$ cat config.mk
export PLATFORM = asap7
export DESIGN_NAME = poly_caddq_stream
export DESIGN_NICKNAME = d
export VERILOG_FILES = /design/src/rtl/dilithium_pkg.sv /design/src/rtl/poly_caddq_stream_reduce32.sv /design/src/rtl/poly_caddq_stream.sv
export SDC_FILE = /design/constraint.sdc
export NUM_CORES = 1
export LEC_CHECK = 0
export ABC_AREA = 0
export BUFFER_PORTS_ARGS = -buffer_cell BUFx2_ASAP7_75t_R
export CAP_MARGIN = 25
export CORE_AREA = 1 1 31 31.2
export CORNER = WC
export DETAILED_ROUTE_END_ITERATION = 8
export DIE_AREA = 0 0 32 32.2
export SETUP_SLACK_MARGIN = 50.0
export SLEW_MARGIN = 25
export SYNTH_ARGS = -nofsm -noshare
export SYNTH_HDL_FRONTEND = slang
export SYNTH_SLANG_ARGS = --single-unit
$ cat constraint.sdc
# times in ps, capacitances in fF
create_clock -name clk -period 2450 [get_ports clk]
set_input_delay 245 -clock clk [delete_from_list [all_inputs] [get_ports clk]]
set_output_delay 245 -clock clk [all_outputs]
set_load 1 [all_outputs]
$ cat src/rtl/dilithium_pkg.sv
// Shared Dilithium constants used by the coefficient-normalisation stream.
package dilithium_pkg;

  localparam int DIL_N     = 256;
  localparam int DIL_LANES = 4;
  localparam int DIL_W     = 32;
  localparam int DIL_Q     = 8380417;

  // Per-polynomial processing mode, sampled on beat 0.
  localparam logic MODE_CADDQ  = 1'b0;
  localparam logic MODE_FREEZE = 1'b1;

endpackage

$ cat src/rtl/poly_caddq_stream_reduce32.sv
// Combinational Dilithium reduce32 for one lane:
//   t = (a + 2^22) >>> 23 ; r = a - t*Q
// Computed one bit wider than the coefficient, then truncated. Outside the
// documented input range the result is unspecified but always fully defined.
module poly_caddq_stream_reduce32
  import dilithium_pkg::*;
#(
  parameter int W = DIL_W,
  parameter int Q = DIL_Q
) (
  input  logic [W-1:0] a_i,
  output logic [W-1:0] r_o
);

  localparam logic signed [W:0] ROUND_C = (W+1)'(64'sd4194304);
  localparam logic signed [W:0] Q_EXT_C = (W+1)'(Q);

  logic signed [W:0] a_ext_s;
  logic signed [W:0] sum_s;
  logic signed [W:0] t_s;

  // Rounded quotient estimate and subtraction of t*Q.
  always_comb begin
    a_ext_s = {a_i[W-1], a_i};
    sum_s   = a_ext_s + ROUND_C;
    t_s     = sum_s >>> 5'd23;
    r_o     = W'(a_ext_s - (t_s * Q_EXT_C));
  end

endmodule

$ cat src/rtl/poly_caddq_stream.sv
// Streaming polynomial normaliser: LANES signed coefficients per beat.
// S1 optionally applies reduce32 (FREEZE polynomials), S2 applies caddq and
// drives the output port. Mode is captured on beat 0 and follows the
// polynomial's beats through the pipeline.
module poly_caddq_stream
  import dilithium_pkg::*;
#(
  parameter int N     = DIL_N,
  parameter int LANES = DIL_LANES,
  parameter int W     = DIL_W,
  parameter int Q     = DIL_Q
) (
  input  logic               clk,
  input  logic               rst_n,
  input  logic               mode,
  input  logic               in_valid,
  output logic               in_ready,
  input  logic [LANES*W-1:0] in_data,
  output logic               out_valid,
  input  logic               out_ready,
  output logic [LANES*W-1:0] out_data,
  output logic               out_last,
  output logic               busy
);

  localparam int BEATS = N / LANES;
  localparam int CW    = (BEATS > 1) ? $clog2(BEATS) : 1;
  localparam logic [CW-1:0] CNT_ZERO = {CW{1'b0}};
  localparam logic [CW-1:0] CNT_ONE  = CW'(1);
  localparam logic [CW-1:0] CNT_LAST = CW'(BEATS - 1);
  localparam logic [W-1:0]  Q_W      = W'(Q);

  logic               s1_valid_q, s1_valid_d;
  logic               s2_valid_q, s2_valid_d;
  logic [LANES*W-1:0] s1_data_q,  s1_data_d;
  logic [LANES*W-1:0] s2_data_q,  s2_data_d;
  logic [CW-1:0]      in_cnt_q,   in_cnt_d;
  logic [CW-1:0]      out_cnt_q,  out_cnt_d;
  logic               mode_q,     mode_d;

  logic               s1_adv_s;
  logic               s2_adv_s;
  logic               in_fire_s;
  logic               out_fire_s;
  logic               beat_mode_s;
  logic [LANES*W-1:0] red_s;
  logic [LANES*W-1:0] s1_in_s;
  logic [LANES*W-1:0] caddq_s;

  // Per-lane reduce32 on the incoming beat and caddq on the S1 contents.
  for (genvar k = 0; k < LANES; k++) begin : g_lane
    poly_caddq_stream_reduce32 #(.W(W), .Q(Q)) u_reduce32 (
      .a_i (in_data[W*k +: W]),
      .r_o (red_s[W*k +: W])
    );
    assign caddq_s[W*k +: W] =
      s1_data_q[W*k +: W] + (Q_W & {W{s1_data_q[W*k + W - 1]}});
  end

  // Handshake/stall terms and the effective mode of the beat on the input.
  always_comb begin
    s2_adv_s   = ~s2_valid_q | out_ready;
    s1_adv_s   = ~s1_valid_q | s2_adv_s;
    in_fire_s  = in_valid & s1_adv_s;
    out_fire_s = s2_valid_q & out_ready;
    if (in_cnt_q == CNT_ZERO) begin
      beat_mode_s = mode;
    end else begin
      beat_mode_s = mode_q;
    end
    if (beat_mode_s == MODE_FREEZE) begin
      s1_in_s = red_s;
    end else begin
      s1_in_s = in_data;
    end
  end

  // Next-state for both pipeline stages, beat counters and latched mode.
  always_comb begin
    s1_valid_d = s1_valid_q;
    s1_data_d  = s1_data_q;
    s2_valid_d = s2_valid_q;
    s2_data_d  = s2_data_q;
    in_cnt_d   = in_cnt_q;
    out_cnt_d  = out_cnt_q;
    mode_d     = mode_q;

    if (s1_adv_s) begin
      s1_valid_d = in_valid;
      if (in_valid) begin
        s1_data_d = s1_in_s;
      end else begin
        s1_data_d = s1_data_q;
      end
    end else begin
      s1_valid_d = s1_valid_q;
    end

    if (s2_adv_s) begin
      s2_valid_d = s1_valid_q;
      if (s1_valid_q) begin
        s2_data_d = caddq_s;
      end else begin
        s2_data_d = s2_data_q;
      end
    end else begin
      s2_valid_d = s2_valid_q;
    end

    if (in_fire_s) begin
      if (in_cnt_q == CNT_ZERO) begin
        mode_d = mode;
      end else begin
        mode_d = mode_q;
      end
      if (in_cnt_q == CNT_LAST) begin
        in_cnt_d = CNT_ZERO;
      end else begin
        in_cnt_d = in_cnt_q + CNT_ONE;
      end
    end else begin
      in_cnt_d = in_cnt_q;
    end

    if (out_fire_s) begin
      if (out_cnt_q == CNT_LAST) begin
        out_cnt_d = CNT_ZERO;
      end else begin
        out_cnt_d = out_cnt_q + CNT_ONE;
      end
    end else begin
      out_cnt_d = out_cnt_q;
    end
  end

  // State registers; reset discards any partially accepted polynomial.
  always_ff @(posedge clk or negedge rst_n) begin
    if (!rst_n) begin
      s1_valid_q <= 1'b0;
      s2_valid_q <= 1'b0;
      s1_data_q  <= {(LANES*W){1'b0}};
      s2_data_q  <= {(LANES*W){1'b0}};
      in_cnt_q   <= CNT_ZERO;
      out_cnt_q  <= CNT_ZERO;
      mode_q     <= MODE_CADDQ;
    end else begin
      s1_valid_q <= s1_valid_d;
      s2_valid_q <= s2_valid_d;
      s1_data_q  <= s1_data_d;
      s2_data_q  <= s2_data_d;
      in_cnt_q   <= in_cnt_d;
      out_cnt_q  <= out_cnt_d;
      mode_q     <= mode_d;
    end
  end

  assign in_ready  = s1_adv_s;
  assign out_valid = s2_valid_q;
  assign out_data  = s2_data_q;
  assign out_last  = s2_valid_q & (out_cnt_q == CNT_LAST);
  assign busy      = (in_cnt_q != CNT_ZERO) | s1_valid_q | s2_valid_q;

endmodule

; ---- Word level (Yosys, flattened, before mapping)
; Cells that the tools add are included.
[op_classes]
add_sub_neg = 14
n_mul = 4
eq_ne = 2
n_mux = 4
bitwise = 9
n_reduce_logical = 4
[op_table]
columns = operator, n
row1 = $add A32 B24 Y33 const B, 4
row2 = $add A32 B23 Y32, 4
row3 = $mul A10 B24 Y32 const B, 4
row4 = $mux W128, 1
row5 = $sub A32 B32 Y32, 4
row6 = $add A6 B1 Y6 const B, 2
row7 = $eq A6 B6 Y1 const B, 2
row8 = $mux W6, 2
row9 = $logic_not A6 Y1, 1
row10 = $reduce_bool A6 Y1, 1
row11 = $or A1 B1 Y1, 4
row12 = $reduce_and A2 Y1, 2
row13 = $and A1 B1 Y1, 3
row14 = $not A1 Y1, 2
row15 = $mux W1, 1
[totals]
ff_bits = 271
input_bits = 133
output_inout_bits = 132
word_cells = 44

; ---- Logic depth before layout (Yosys ltp)
; Gate-level depths: netlist of the first run.
[logic_depth]
word_depth = 4
mapped_depth = 23
depth_no_buf = 21

; ---- Hierarchy
; A second synthesis of the first run with hierarchy kept.
[unflattened]
hier_cells = 3513
hier_area_um2 = 445.667
[by_module_without_submodules]
columns = module, instances, cells_per_inst, area_per_inst_um2, seq_area_each_um2
row1 = poly_caddq_stream, 1, 1858, 251.578, 102.731
row2 = poly_caddq_stream_reduce32 at g_lane[0].u_reduce32 ..., 2, 395, 47.516, 0.000
row3 = poly_caddq_stream_reduce32 at g_lane[2].u_reduce32, 1, 444, 50.753, 0.000
row4 = poly_caddq_stream_reduce32 at g_lane[3].u_reduce32, 1, 421, 48.304, 0.000

; ---- Worst setup path after synthesis of the first run
; OpenSTA, ideal clock, no wires.
[synth_path]
path_type = input to register
startpoint = input port in_data[119]
endpoint = register s1_data_q[118]
setup_time_ps = 39.0
t_arrival_ps = 1384.8
required_ps = 2411.0
setup_slack_ps = 1026.2
cell_stages = 19
n_path_buf = 1
path_cell_list = BUFx2 -> AND5x1 -> XNOR2x2 -> FAx1 -> XOR2x2 -> XNOR2x2 -> FAx1 -> INVx1 -> FAx1 -> XOR2x2 -> AND3x1 -> NAND2x1 -> OR4x1 -> AO221x1 -> NAND2x1 -> MAJx2 -> XNOR2x2 -> AO21x1 -> OAI21x1
[synth_between]
elab_chain_len = 4
[synth_rtl]
columns = element, line
row1 = from (decl), poly_caddq_stream.sv:18  ; input logic [LANES*W-1:0] in_data,
row2 = $add A32 B24 Y33, poly_caddq_stream_reduce32.sv:25  ; sum_s = a_ext_s + ROUND_C;
row3 = $mul A10 B24 Y32, poly_caddq_stream_reduce32.sv:27  ; r_o = W'(a_ext_s - (t_s * Q_EXT_C));
row4 = $sub A32 B32 Y32, poly_caddq_stream_reduce32.sv:27
row5 = $mux W128, poly_caddq_stream.sv:71  ; if (beat_mode_s == MODE_FREEZE) begin
row6 = to (signal assigned), poly_caddq_stream.sv:141  ; s1_data_q <= {(LANES*W){1'b0}};
row7 = to (signal assigned), poly_caddq_stream.sv:149  ; s1_data_q <= s1_data_d;
row8 = to (decl), poly_caddq_stream.sv:35  ; logic [LANES*W-1:0] s1_data_q, s1_data_d;
; Every way passes these cells.
; A chain may end at the register's enable or synchronous reset.

; ---- Final worst setup path of the first run
[layout_path]
startpoint = input port in_data[119]
endpoint = register s1_data_q[116]
; Same word-level chain as after synthesis.

==> results of run 1 <==
==> sequential cells by signal, indices dropped and copies added (netlist names) <==
name and flops:
in_cnt_q 6, out_valid 1, out_data 128, out_cnt_q 6, mode_q 1, s1_data_q 128, s1_valid_q 1
==> kinds of logic after synthesis <==
group / count (synthesis) / share of synthesized area
compound gates: 723 / 0.207
fa+ha+maj: 175 / 0.0810
buf+inv: 607 / 0.0783
flops: 271 / 0.256
other cells: 1 / 0.000109
xor+xnor: 423 / 0.169
simple gates: 918 / 0.209
==> synth_stat cells (all sizes together) (89+ instances only) <==
master	instances	share of area
INV	440	0.048
XNOR2	296	0.12
DFFASRHQN	271	0.26
AO21	246	0.054
NAND2	215	0.047
AND3	167	0.036
BUF	167	0.030
FA	131	0.067
AND2	129	0.028
XOR2	127	0.051
OA21	120	0.031
OR3	106	0.023
OA211	101	0.029
OR2	97	0.021
NOR2	89	0.019
==> worst max-delay path: stages <==
cell,delay (ps)
BUFx2,57
AND5x1,98
XNOR2x2,85
FAx1,197
XOR2x2,80
XNOR2x2,59
FAx1,62
INVx1,28
FAx1,131
XOR2x2,79
AND3x1,45
NAND2x1,17
OR4x1,68
AND2x2,41
OA21x2,41
MAJx2,44
XNOR2x2,44
OA211x2,36
AO21x1,23
==> through the flow <==
stage | hold slack, ps | area (sq um) | instances | utilization
2_1_floorplan | 88.2 | 413 | 3388 | -
3_3_place_gp | 92.4 | 430 | 3786 | 0.479
3_5_place_dp | 92.9 | 432 | 3794 | 0.481
4_1_cts | 92.6 | 439 | 3822 | 0.488
5_1_grt | 95.8 | 441 | 3834 | 0.491
6_report | 92.1 | 441 | 3834 | 0.491
==> power groups by stage <==
stage	clock network, uW	registers [uW]	logic [uW]
2_1_floorplan	0	211	617
3_3_place_gp	0	220	702
3_5_place_dp	0	220	706
4_1_cts	79.4	218	707
5_1_grt	82.5	222	745
6_report	78.5	219	708
==> worst max-delay path by stage <==
| stage | slack (ps) | endpoint | startpoint |
|---|---|---|---|
| 4_1_cts | 1052 | s1_data_q[116] | in_data[119] |
| 3_5_place_dp | 930 | s1_data_q[116] | in_data[119] |
| 6_report | 1050 | s1_data_q[116] | in_data[119] |
| 2_1_floorplan | 1026 | s1_data_q[118] | in_data[119] |
| 5_1_grt | 1015 | s1_data_q[55] | in_data[55] |
| 3_3_place_gp | 937 | s1_data_q[118] | in_data[119] |
==> final cells by class <==
| type | count | area, sq um | area share |
|---|---|---|---|
| multi-input cells | 2239 | 267 | 0.605 |
| flip-flops and latches | 271 | 103 | 0.233 |
| repair buffers | 307 | 25.4 | 0.0576 |
| inverters | 440 | 19.2 | 0.0436 |
| tie cells | 271 | 11.9 | 0.0269 |
| well taps | 278 | 8.11 | 0.0184 |
| clock buffers | 23 | 6.02 | 0.0136 |
| clock inverters | 5 | 0.919 | 0.00208 |
==> layer usage <==
metal	vias up	routed length, um
M5	0	183
M2	16833	4360
M1	10623	-
M7	-	0
M6	0	0
M4	172	949
M3	1630	4170
==> results.py, run 1 <==
metrics = {
    "outcome": {
        "status": "complete, no violations",
    },
    "clock_tree": {
        "cts_setup_buffers": 0,
        "cts-hold-fix-buffers": 0,
        "cts_resized": 0,
        "cts_tree": "built",
        "clock_path_buffers": 3,
        "clk_latency_ps": 122,
        "cts_sinks": 271,
        "numCtsBuffers": 17,
        "root_buffer": "BUFx8",
        "cts_max_level": 1,
        "path_clk_slew_ps": 23,
    },
    "layout": {
        "final_cell_mix": "INVx1 (440), XNOR2x2 (296), BUFx2 (280), DFFASRHQNx1 (271), TIEHIx1 (271)",
        "antennaDiodeCount": 0,
        "fill_cells": 4953,
        "drive_above_1_share": 0.361,
        "layout_commonest_cell": "INVx1",
        "syn_to_final_growth_pct": 10.0,
        "fin_nets": 3811,
    },
    "min_path": {
        "hp-class": "reg2reg",
        "min_to": "s1_data_q[108]",
        "min_from": "s1_data_q[108]",
        "hold_depth": 1,
    },
    "timing": {
        "max-slew-margin-rel": 0.256,
        "period_minus_slack_ps": 1400,
        "final-max-slew-violation-count": 0,
        "clock_skew_ps": 12.4,
        "min_period_over_period": 0.571,
        "rsz0062_at_grt": "false",
        "fin_tns_setup_ps": 0,
        "fmax_mhz": 714,
        "setup_viol": 0,
        "finalHoldViolCount": 0,
        "tightest_slew_ps": 238,
        "fin_ws_ps": 1050,
    },
    "power": {
        "switching_power_uw": 394,
        "comb_power_share": 0.704,
        "p_int_uw": 607,
        "finalPower_uw": 1010,
        "vdd_drop_max_mv": 0.899,
        "pwr-share-seq": 0.217,
        "switching_share": 0.392,
        "p_clk_frac": 0.078,
        "p_per_area_nw_per_um2": 2280,
        "p_leak_uw": 4.00,
    },
    "detailed_routing": {
        "drtIter0Drc": 624,
        "drt-total-wl_um": 9660,
        "drc": 0,
        "vias": 29258,
        "dr.pass1.iters": 7,
        "ant_nets": 0,
        "vias_per_cell": 7.63,
        "routedWlPerCell_um": 2.52,
    },
    "global_routing": {
        "use_m2": 0.317,
        "grt_pass1_wl_um": 14500,
        "grt_start_max_net_pins": 80,
        "track_usage": 0.110,
        "grt_use_m4": 0.0170,
        "top_usage_layer": "M2",
        "grt_pass1_vias": 25007,
        "grt.overflow.total": 0,
        "grtUsagem3": 0.193,
    },
    "worst_setup_path": {
        "ff2ff_path_depth": 13,
        "cp_data_arrival_time_ps": 1484,
        "r2r-end": "out_data[94]",
        "reg2reg_from": "s1_data_q[95]",
        "start_kind": "primary input",
        "end_kind": "flip-flop",
        "crit_type": "in2reg",
        "worst-path-max-fanout": 14,
        "r2r_slack_ps": 1516,
        "required_ps": 2534,
    },
    "synthesis": {
        "synth_cells": 3118,
        "ys.flop_type": "DFFASRHQNx1",
        "yosysSeqAreaShare": 0.256,
        "yosysUniqueCellTypes": 39,
        "synth_area_per_cell_sq_um": 0.129,
        "netlist_area_sq_um": 401,
        "ys_ff_latch": 271,
        "async_flop_share": 1.00,
        "yosysWarnings": 1,
    },
    "placed_design": {
        "port_buffers": 264,
        "post-dp-hpwl_um": 7840,
        "routabilityCongestion": 0.603,
        "dp_slack_ps": 930,
    },
    "floorplan": {
        "coreArea_sq_um": 898,
        "rows": 111,
        "die_x_um": 32,
        "die_h_um": 32.2,
        "initial_core_util": 0.447,
        "ios": 265,
        "die_area_sq_um": 1030,
    },
    "run": {
        "cap_violations": 0,
    },
}
Power figures use the tool's default switching activity.
==> run 2, diff against run 1 <==
--- a/config.mk
+++ b/config.mk
@@ -12,6 +12,7 @@
 export CORNER = WC
 export DETAILED_ROUTE_END_ITERATION = 8
 export DIE_AREA = 0 0 32 32.2
+export PLACE_DENSITY = 0.67
 export SETUP_SLACK_MARGIN = 50.0
 export SLEW_MARGIN = 25
 export SYNTH_ARGS = -nofsm -noshare
==> constraint.sdc (replaced) <==
# times in ps, capacitances in fF
create_clock -name clk -period 1160 [get_ports clk]
set_input_delay 116 -clock clk [delete_from_list [all_inputs] [get_ports clk]]
set_output_delay 116 -clock clk [all_outputs]
set_load 1 [all_outputs]
==> run 2 against run 1 <==
Against the previous run:
- critical path depth grew 2
- setup slack lost 970 ps
- hold slack lost 89 ps
- non-clock buffer count grew 141
- clock power grew 110%
- clock-buffer cell count shrank 1
- routed wire length shrank 2.8%
- die area is the same
- global-route usage shrank 0.29 points
- register-to-register slack lost 1300 ps
- largest cell class unchanged
- largest power group unchanged
==> results.py, run 2 (synthesis results as in run 1) <==
metrics = {
    "global_routing": {
        "top_usage_layer": "M2",
        "grt_use_m4": 0.0269,
        "grt_pass1_vias": 25469,
        "grtUsagem3": 0.183,
        "grt.overflow.total": 0,
        "grt_start_max_net_pins": 103,
        "grt_pass1_wl_um": 14300,
        "use_m2": 0.300,
        "track_usage": 0.107,
    },
    "layout": {
        "fin_nets": 3951,
        "antennaDiodeCount": 0,
        "fill_cells": 4831,
        "regArea_sq_um": 103,
        "layout_commonest_cell": "INVx1",
        "syn_to_final_growth_pct": 12.6,
        "multi_input_area_sq_um": 269,
        "drive_above_1_share": 0.390,
        "final_cell_mix": "INVx1 (436), BUFx2 (419), XNOR2x2 (296), DFFASRHQNx1 (271), TIEHIx1 (271)",
    },
    "worst_setup_path": {
        "endpoint": "s1_data_q[116]",
        "required_ps": 1243,
        "end_kind": "flip-flop",
        "r2r-end": "out_data[62]",
        "startpoint": "in_data[120]",
        "reg2reg_from": "s1_data_q[32]",
        "worst-path-max-fanout": 4,
        "ff2ff_path_depth": 13,
        "cp_data_arrival_time_ps": 1163,
        "r2r_slack_ps": 243,
        "start_kind": "primary input",
        "crit_type": "in2reg",
    },
    "floorplan": {
        "die_h_um": 32.2,
        "initial_core_util": 0.447,
        "die_x_um": 32,
        "die_area_sq_um": 1030,
        "ios": 265,
        "coreArea_sq_um": 898,
        "rows": 111,
    },
    "placed_design": {
        "post-dp-hpwl_um": 7720,
        "dp_slack_ps": -114,
        "port_buffers": 264,
        "routabilityCongestion": 0.606,
    },
    "detailed_routing": {
        "drtIter0Drc": 700,
        "drc": 0,
        "routedWlPerCell_um": 2.36,
        "vias_per_cell": 7.44,
        "vias": 29571,
        "ant_nets": 0,
        "drt-total-wl_um": 9390,
        "dr.pass1.iters": 6,
    },
    "timing": {
        "tightest_slew_ps": 228,
        "clock_skew_ps": 11.7,
        "fin_ws_ps": 80.0,
        "fmax_mhz": 926,
        "max-slew-margin-rel": 0.289,
        "period_minus_slack_ps": 1080,
        "rsz0062_at_grt": "false",
        "finalHoldViolCount": 0,
        "setup_viol": 0,
        "final-max-slew-violation-count": 0,
        "min_period_over_period": 0.931,
    },
    "power": {
        "finalPower_uw": 2170,
        "vdd_drop_max_mv": 2.06,
        "p_per_area_nw_per_um2": 4800,
        "p_leak_uw": 4.13,
    },
    "clock_tree": {
        "clock_path_buffers": 3,
        "cts_tree": "built",
        "cts_resized": 0,
        "path_clk_slew_ps": 25,
        "numCtsBuffers": 16,
        "cts_max_level": 1,
        "cts_sinks": 271,
        "clk_latency_ps": 120,
        "root_buffer": "BUFx8",
    },
    "outcome": {
        "status": "complete, no violations",
    },
    "min_path": {
        "hp-class": "in2async",
    },
    "run": {
        "cap_violations": 0,
    },
}
[run 2: cell count changes in the layout (fill, tap and decap cells not counted), moves of 5 or more]
| cell | delta |
|---|---|
| BUFx12f | -5 |
| BUFx2 | +139 |
| AND3x4 | +5 |
| BUFx6f | +8 |
| AND3x1 | -5 |
[run 2: worst max-delay path, stage by stage]
cell     delay, ps
BUFx2           28
AND5x2          65
XNOR2x2         62
FAx1            91
BUFx2           55
BUFx2           36
XOR2x2          54
XNOR2x2         56
FAx1            59
INVx1           30
FAx1            92
XOR2x2          69
AND3x1          45
NAND2x1         16
OR4x1           60
AND2x2          38
OA21x2          40
MAJx2           43
XNOR2x2         44
OA211x2         36
AO21x1          25
[run 2: power by group]
part | total, uW | switching, uW | internal, uW
logic | 1540 | 675 | 866
registers | 459 | 90.3 | 368
clock network | 164 | 76.1 | 87.7
[run 2: how the worst min path moves through the flow]
stage | from | end | slack (ps)
4_1_cts | out_ready | out_valid | 15
3_5_place_dp | s1_data_q[108] | s1_data_q[108] | 94
6_report | rst_n | out_data[102] | 3
2_1_floorplan | rst_n | in_cnt_q[0] | 88
3_3_place_gp | s1_data_q[108] | s1_data_q[108] | 93
5_1_grt | rst_n | out_data[102] | 5
[run 2: cell type report]
class	instances	share of cell area
multi-input combinational	2239	0.594
sequential	271	0.227
timing repair buffer	448	0.0761
inverter	440	0.0428
tie	271	0.0262
tap	278	0.0179
clock buffer	22	0.0134
clock inverter	6	0.00165
[run 2: per-layer routing]
layer | up-vias | share of wire | routed length, um
M1 | 10909 | - | -
M2 | 16713 | 0.43 | 4010
M3 | 1767 | 0.42 | 3960
M4 | 182 | 0.12 | 1160
M5 | 0 | 0.028 | 259
M6 | 0 | 0 | 0
M7 | - | 0 | 0
[run 2: what timing repair did]
action / 4_1_cts / 5_1_grt
hold endpoints to repair: 0 / 0
pin swaps: 1 / 3
hold buffers: 0 / 0
setup buffers: 2 / 3
endpoints found under the setup margin: 14 / 22
[run 2: through the flow]
step                std cells   util  setup TNS, ps  area, sq um  hold WS (ps)
floorplan                3388      -           -934          417          87.8
global placement         3938  0.494          -1257          444          92.6
detailed placement       3940  0.494          -1845          444          94.3
CTS                      3970  0.502              0          451          15.1
global route             3975  0.503              0          452          5.33
finish                   3975  0.503              0          452          2.67
==> run 3, diff against run 2 <==
--- a/config.mk
+++ b/config.mk
@@ -8,11 +8,14 @@
 export ABC_AREA = 0
 export BUFFER_PORTS_ARGS = -buffer_cell BUFx2_ASAP7_75t_R
 export CAP_MARGIN = 25
-export CORE_AREA = 1 1 31 31.2
+export CELL_PAD_IN_SITES_DETAIL_PLACEMENT = 0
+export CELL_PAD_IN_SITES_GLOBAL_PLACEMENT = 1
+export CORE_AREA = 1 1 31.3 31.5
 export CORNER = WC
 export DETAILED_ROUTE_END_ITERATION = 8
-export DIE_AREA = 0 0 32 32.2
-export PLACE_DENSITY = 0.67
+export DIE_AREA = 0 0 32.3 32.5
+export HOLD_SLACK_MARGIN = 2.0
+export PLACE_DENSITY_LB_ADDON = 0.1
 export SETUP_SLACK_MARGIN = 50.0
 export SLEW_MARGIN = 25
 export SYNTH_ARGS = -nofsm -noshare
==> run 3 against run 2 <==
Against the previous run:
- register-to-register slack got worse by 44 ps
- fmax about the same
- die area increased by 1.9%
- highest routed layer unchanged
- routed wire length increased by 1.8%
- largest cell class unchanged
- first-iteration DRC count decreased by 13%
- hold slack improved by 10 ps
- via count decreased by 0.39%
==> results.py, run 3 (synthesis results as in run 1) <==
metrics = {
    "outcome": {
        "status": "complete, no violations",
    },
    "worst_setup_path": {
        "ff2ff_path_depth": 13,
        "r2r_slack_ps": 199,
        "cp_data_arrival_time_ps": 1161,
        "reg2reg_from": "s1_data_q[32]",
        "crit_type": "in2reg",
        "cp_top_family": "adder cells",
        "start_kind": "primary input",
        "required_ps": 1242,
        "worst_path_max_delay_cell": "FAx1",
        "r2r-end": "out_data[63]",
        "slowest_delay_ps": 98,
        "startpoint": "in_data[120]",
        "path_cells": "BUFx2 > AND5x2 > BUFx2 > AND4x1 > XNOR2x2 > INVx1 > FAx1 > XNOR2x2 > FAx1 > FAx1 > INVx1 > FAx1 > AO21x1 > AO21x1 > OA21x2 > NAND2x1 > MAJx2 > XNOR2x2 > AO21x1 > OAI21x1",
        "critPathBufInv": 4,
        "worst-path-max-fanout": 5,
        "critPathMostFrequentCell": "FAx1",
        "end_kind": "flip-flop",
        "path_depth": 20,
        "endpoint": "s1_data_q[118]",
    },
    "layout": {
        "drive_above_1_share": 0.391,
        "fin_util": 0.497,
        "fin_area_sq_um": 454,
        "final_cells": 3985,
        "fin_nets": 3956,
        "regArea_sq_um": 103,
        "final_cell_mix": "INVx1 (436), BUFx2 (414), XNOR2x2 (296), DFFASRHQNx1 (271), TIEHIx1 (271)",
        "multi_input_area_sq_um": 269,
        "fill_cells": 4941,
        "syn_to_final_growth_pct": 13.2,
        "antennaDiodeCount": 0,
        "layout_commonest_cell": "INVx1",
    },
    "timing": {
        "period_minus_slack_ps": 1080,
        "setup_viol": 0,
        "final-max-slew-violation-count": 0,
        "max-slew-margin-rel": 0.261,
        "min_period_over_period": 0.931,
        "fin_ws_ps": 80.5,
        "fmax_mhz": 926,
        "finalHoldViolCount": 0,
        "rsz0062_at_grt": "false",
        "tightest_slew_ps": 237,
        "clock_skew_ps": 13.6,
    },
    "clock_tree": {
        "cts_max_level": 1,
        "cts_sinks": 271,
        "root_buffer": "BUFx8",
        "cts_resized": 0,
        "cts_tree": "built",
        "clock_path_buffers": 3,
        "path_clk_slew_ps": 21,
        "clk_latency_ps": 128,
        "numCtsBuffers": 18,
    },
    "placed_design": {
        "routabilityCongestion": 0.577,
        "post-dp-hpwl_um": 7600,
        "port_buffers": 264,
        "place_area_sq_um": 443,
        "dp_slack_ps": -68.1,
        "dp_cells": 3936,
    },
    "detailed_routing": {
        "drt-total-wl_um": 9560,
        "vias_per_cell": 7.39,
        "wl_m2_um": 3800,
        "dr.pass1.iters": 4,
        "drc": 0,
        "drtIter0Drc": 610,
        "routedWlPerCell_um": 2.40,
        "wl_m3_um": 4810,
        "m4_length_um": 749,
        "ant_nets": 0,
        "vias": 29455,
    },
    "floorplan": {
        "die_x_um": 32.3,
        "die_area_sq_um": 1050,
        "die_h_um": 32.5,
        "rows": 112,
        "initial_core_util": 0.439,
        "coreArea_sq_um": 914,
        "ios": 265,
    },
    "power": {
        "vdd_drop_max_mv": 2.21,
        "p_leak_uw": 4.20,
        "p_per_area_nw_per_um2": 4760,
    },
    "min_path": {
        "hp-class": "in2reg",
    },
    "global_routing": {
        "grt.overflow.total": 0,
        "grt_pass1_wl_um": 14700,
        "track_usage": 0.107,
        "grt_start_max_net_pins": 81,
        "grt_pass1_vias": 27096,
    },
    "run": {
        "cap_violations": 0,
    },
}
## run 3: cell types whose count changed in the layout (fill, tap and decap cells not counted), sizes merged
| cell | change |
|---|---|
| INV | +2 |
| BUF | +6 |
| CKINVDC | -1 |
## run 3: worst min path at each step
stage                        startpoint            end  slack [ps]  depth (start not counted)
after CTS                         rst_n  out_data[101]           3                          1
after global routing          out_ready      out_valid           6                          2
after floorplan                   rst_n    in_cnt_q[0]          88                          0
after global placement    s1_data_q[99]  s1_data_q[99]          93                          1
after detailed placement  s1_data_q[67]  s1_data_q[67]          93                          1
final                         out_ready      out_valid          13                          2
## run 3: report_power, final
part | internal (uW) | leakage, uW | switching [uW]
Sequential | 368 | 0.682 | 83.6
Clock | 94.3 | 0.150 | 81.4
Combinational | 862 | 3.37 | 670
## run 3: cell type report
cell class,instances,area share
multi-input cells,2239,0.591
flip-flops and latches,271,0.226
repair buffers,451,0.0801
inverters,440,0.0425
tie cells,271,0.0261
well taps,281,0.0180
clock buffers,25,0.0144
clock inverters,7,0.00148
## run 3: metrics by stage
step	total power, uW	hold slack, ps	TNS, ps
finish	2160	12.7	0
floorplan	1750	87.8	-934
global placement	1970	93.2	-981
global route	2260	5.58	0
CTS	2160	3.10	0
detailed placement	1990	92.8	-1524
## run 3: repair_timing
| item | CTS | global route |
|---|---|---|
| hold endpoints to repair | 0 | 1 |
| setup buffers | 0 | 6 |
| setup endpoints to repair | 0 | 18 |
| hold buffers | 0 | 1 |
## run 3: routing by layer
| metal | up-vias | GRT usage | share of wire |
|---|---|---|---|
| M4 | 189 | 0.0197 | 0.078 |
| M5 | 0 | 0.0151 | 0.020 |
| M1 | 10921 | - | - |
| M2 | 16998 | 0.262 | 0.40 |
| M3 | 1347 | 0.225 | 0.50 |
| M7 | - | 0 | 0 |
| M6 | 0 | 0 | 0 |
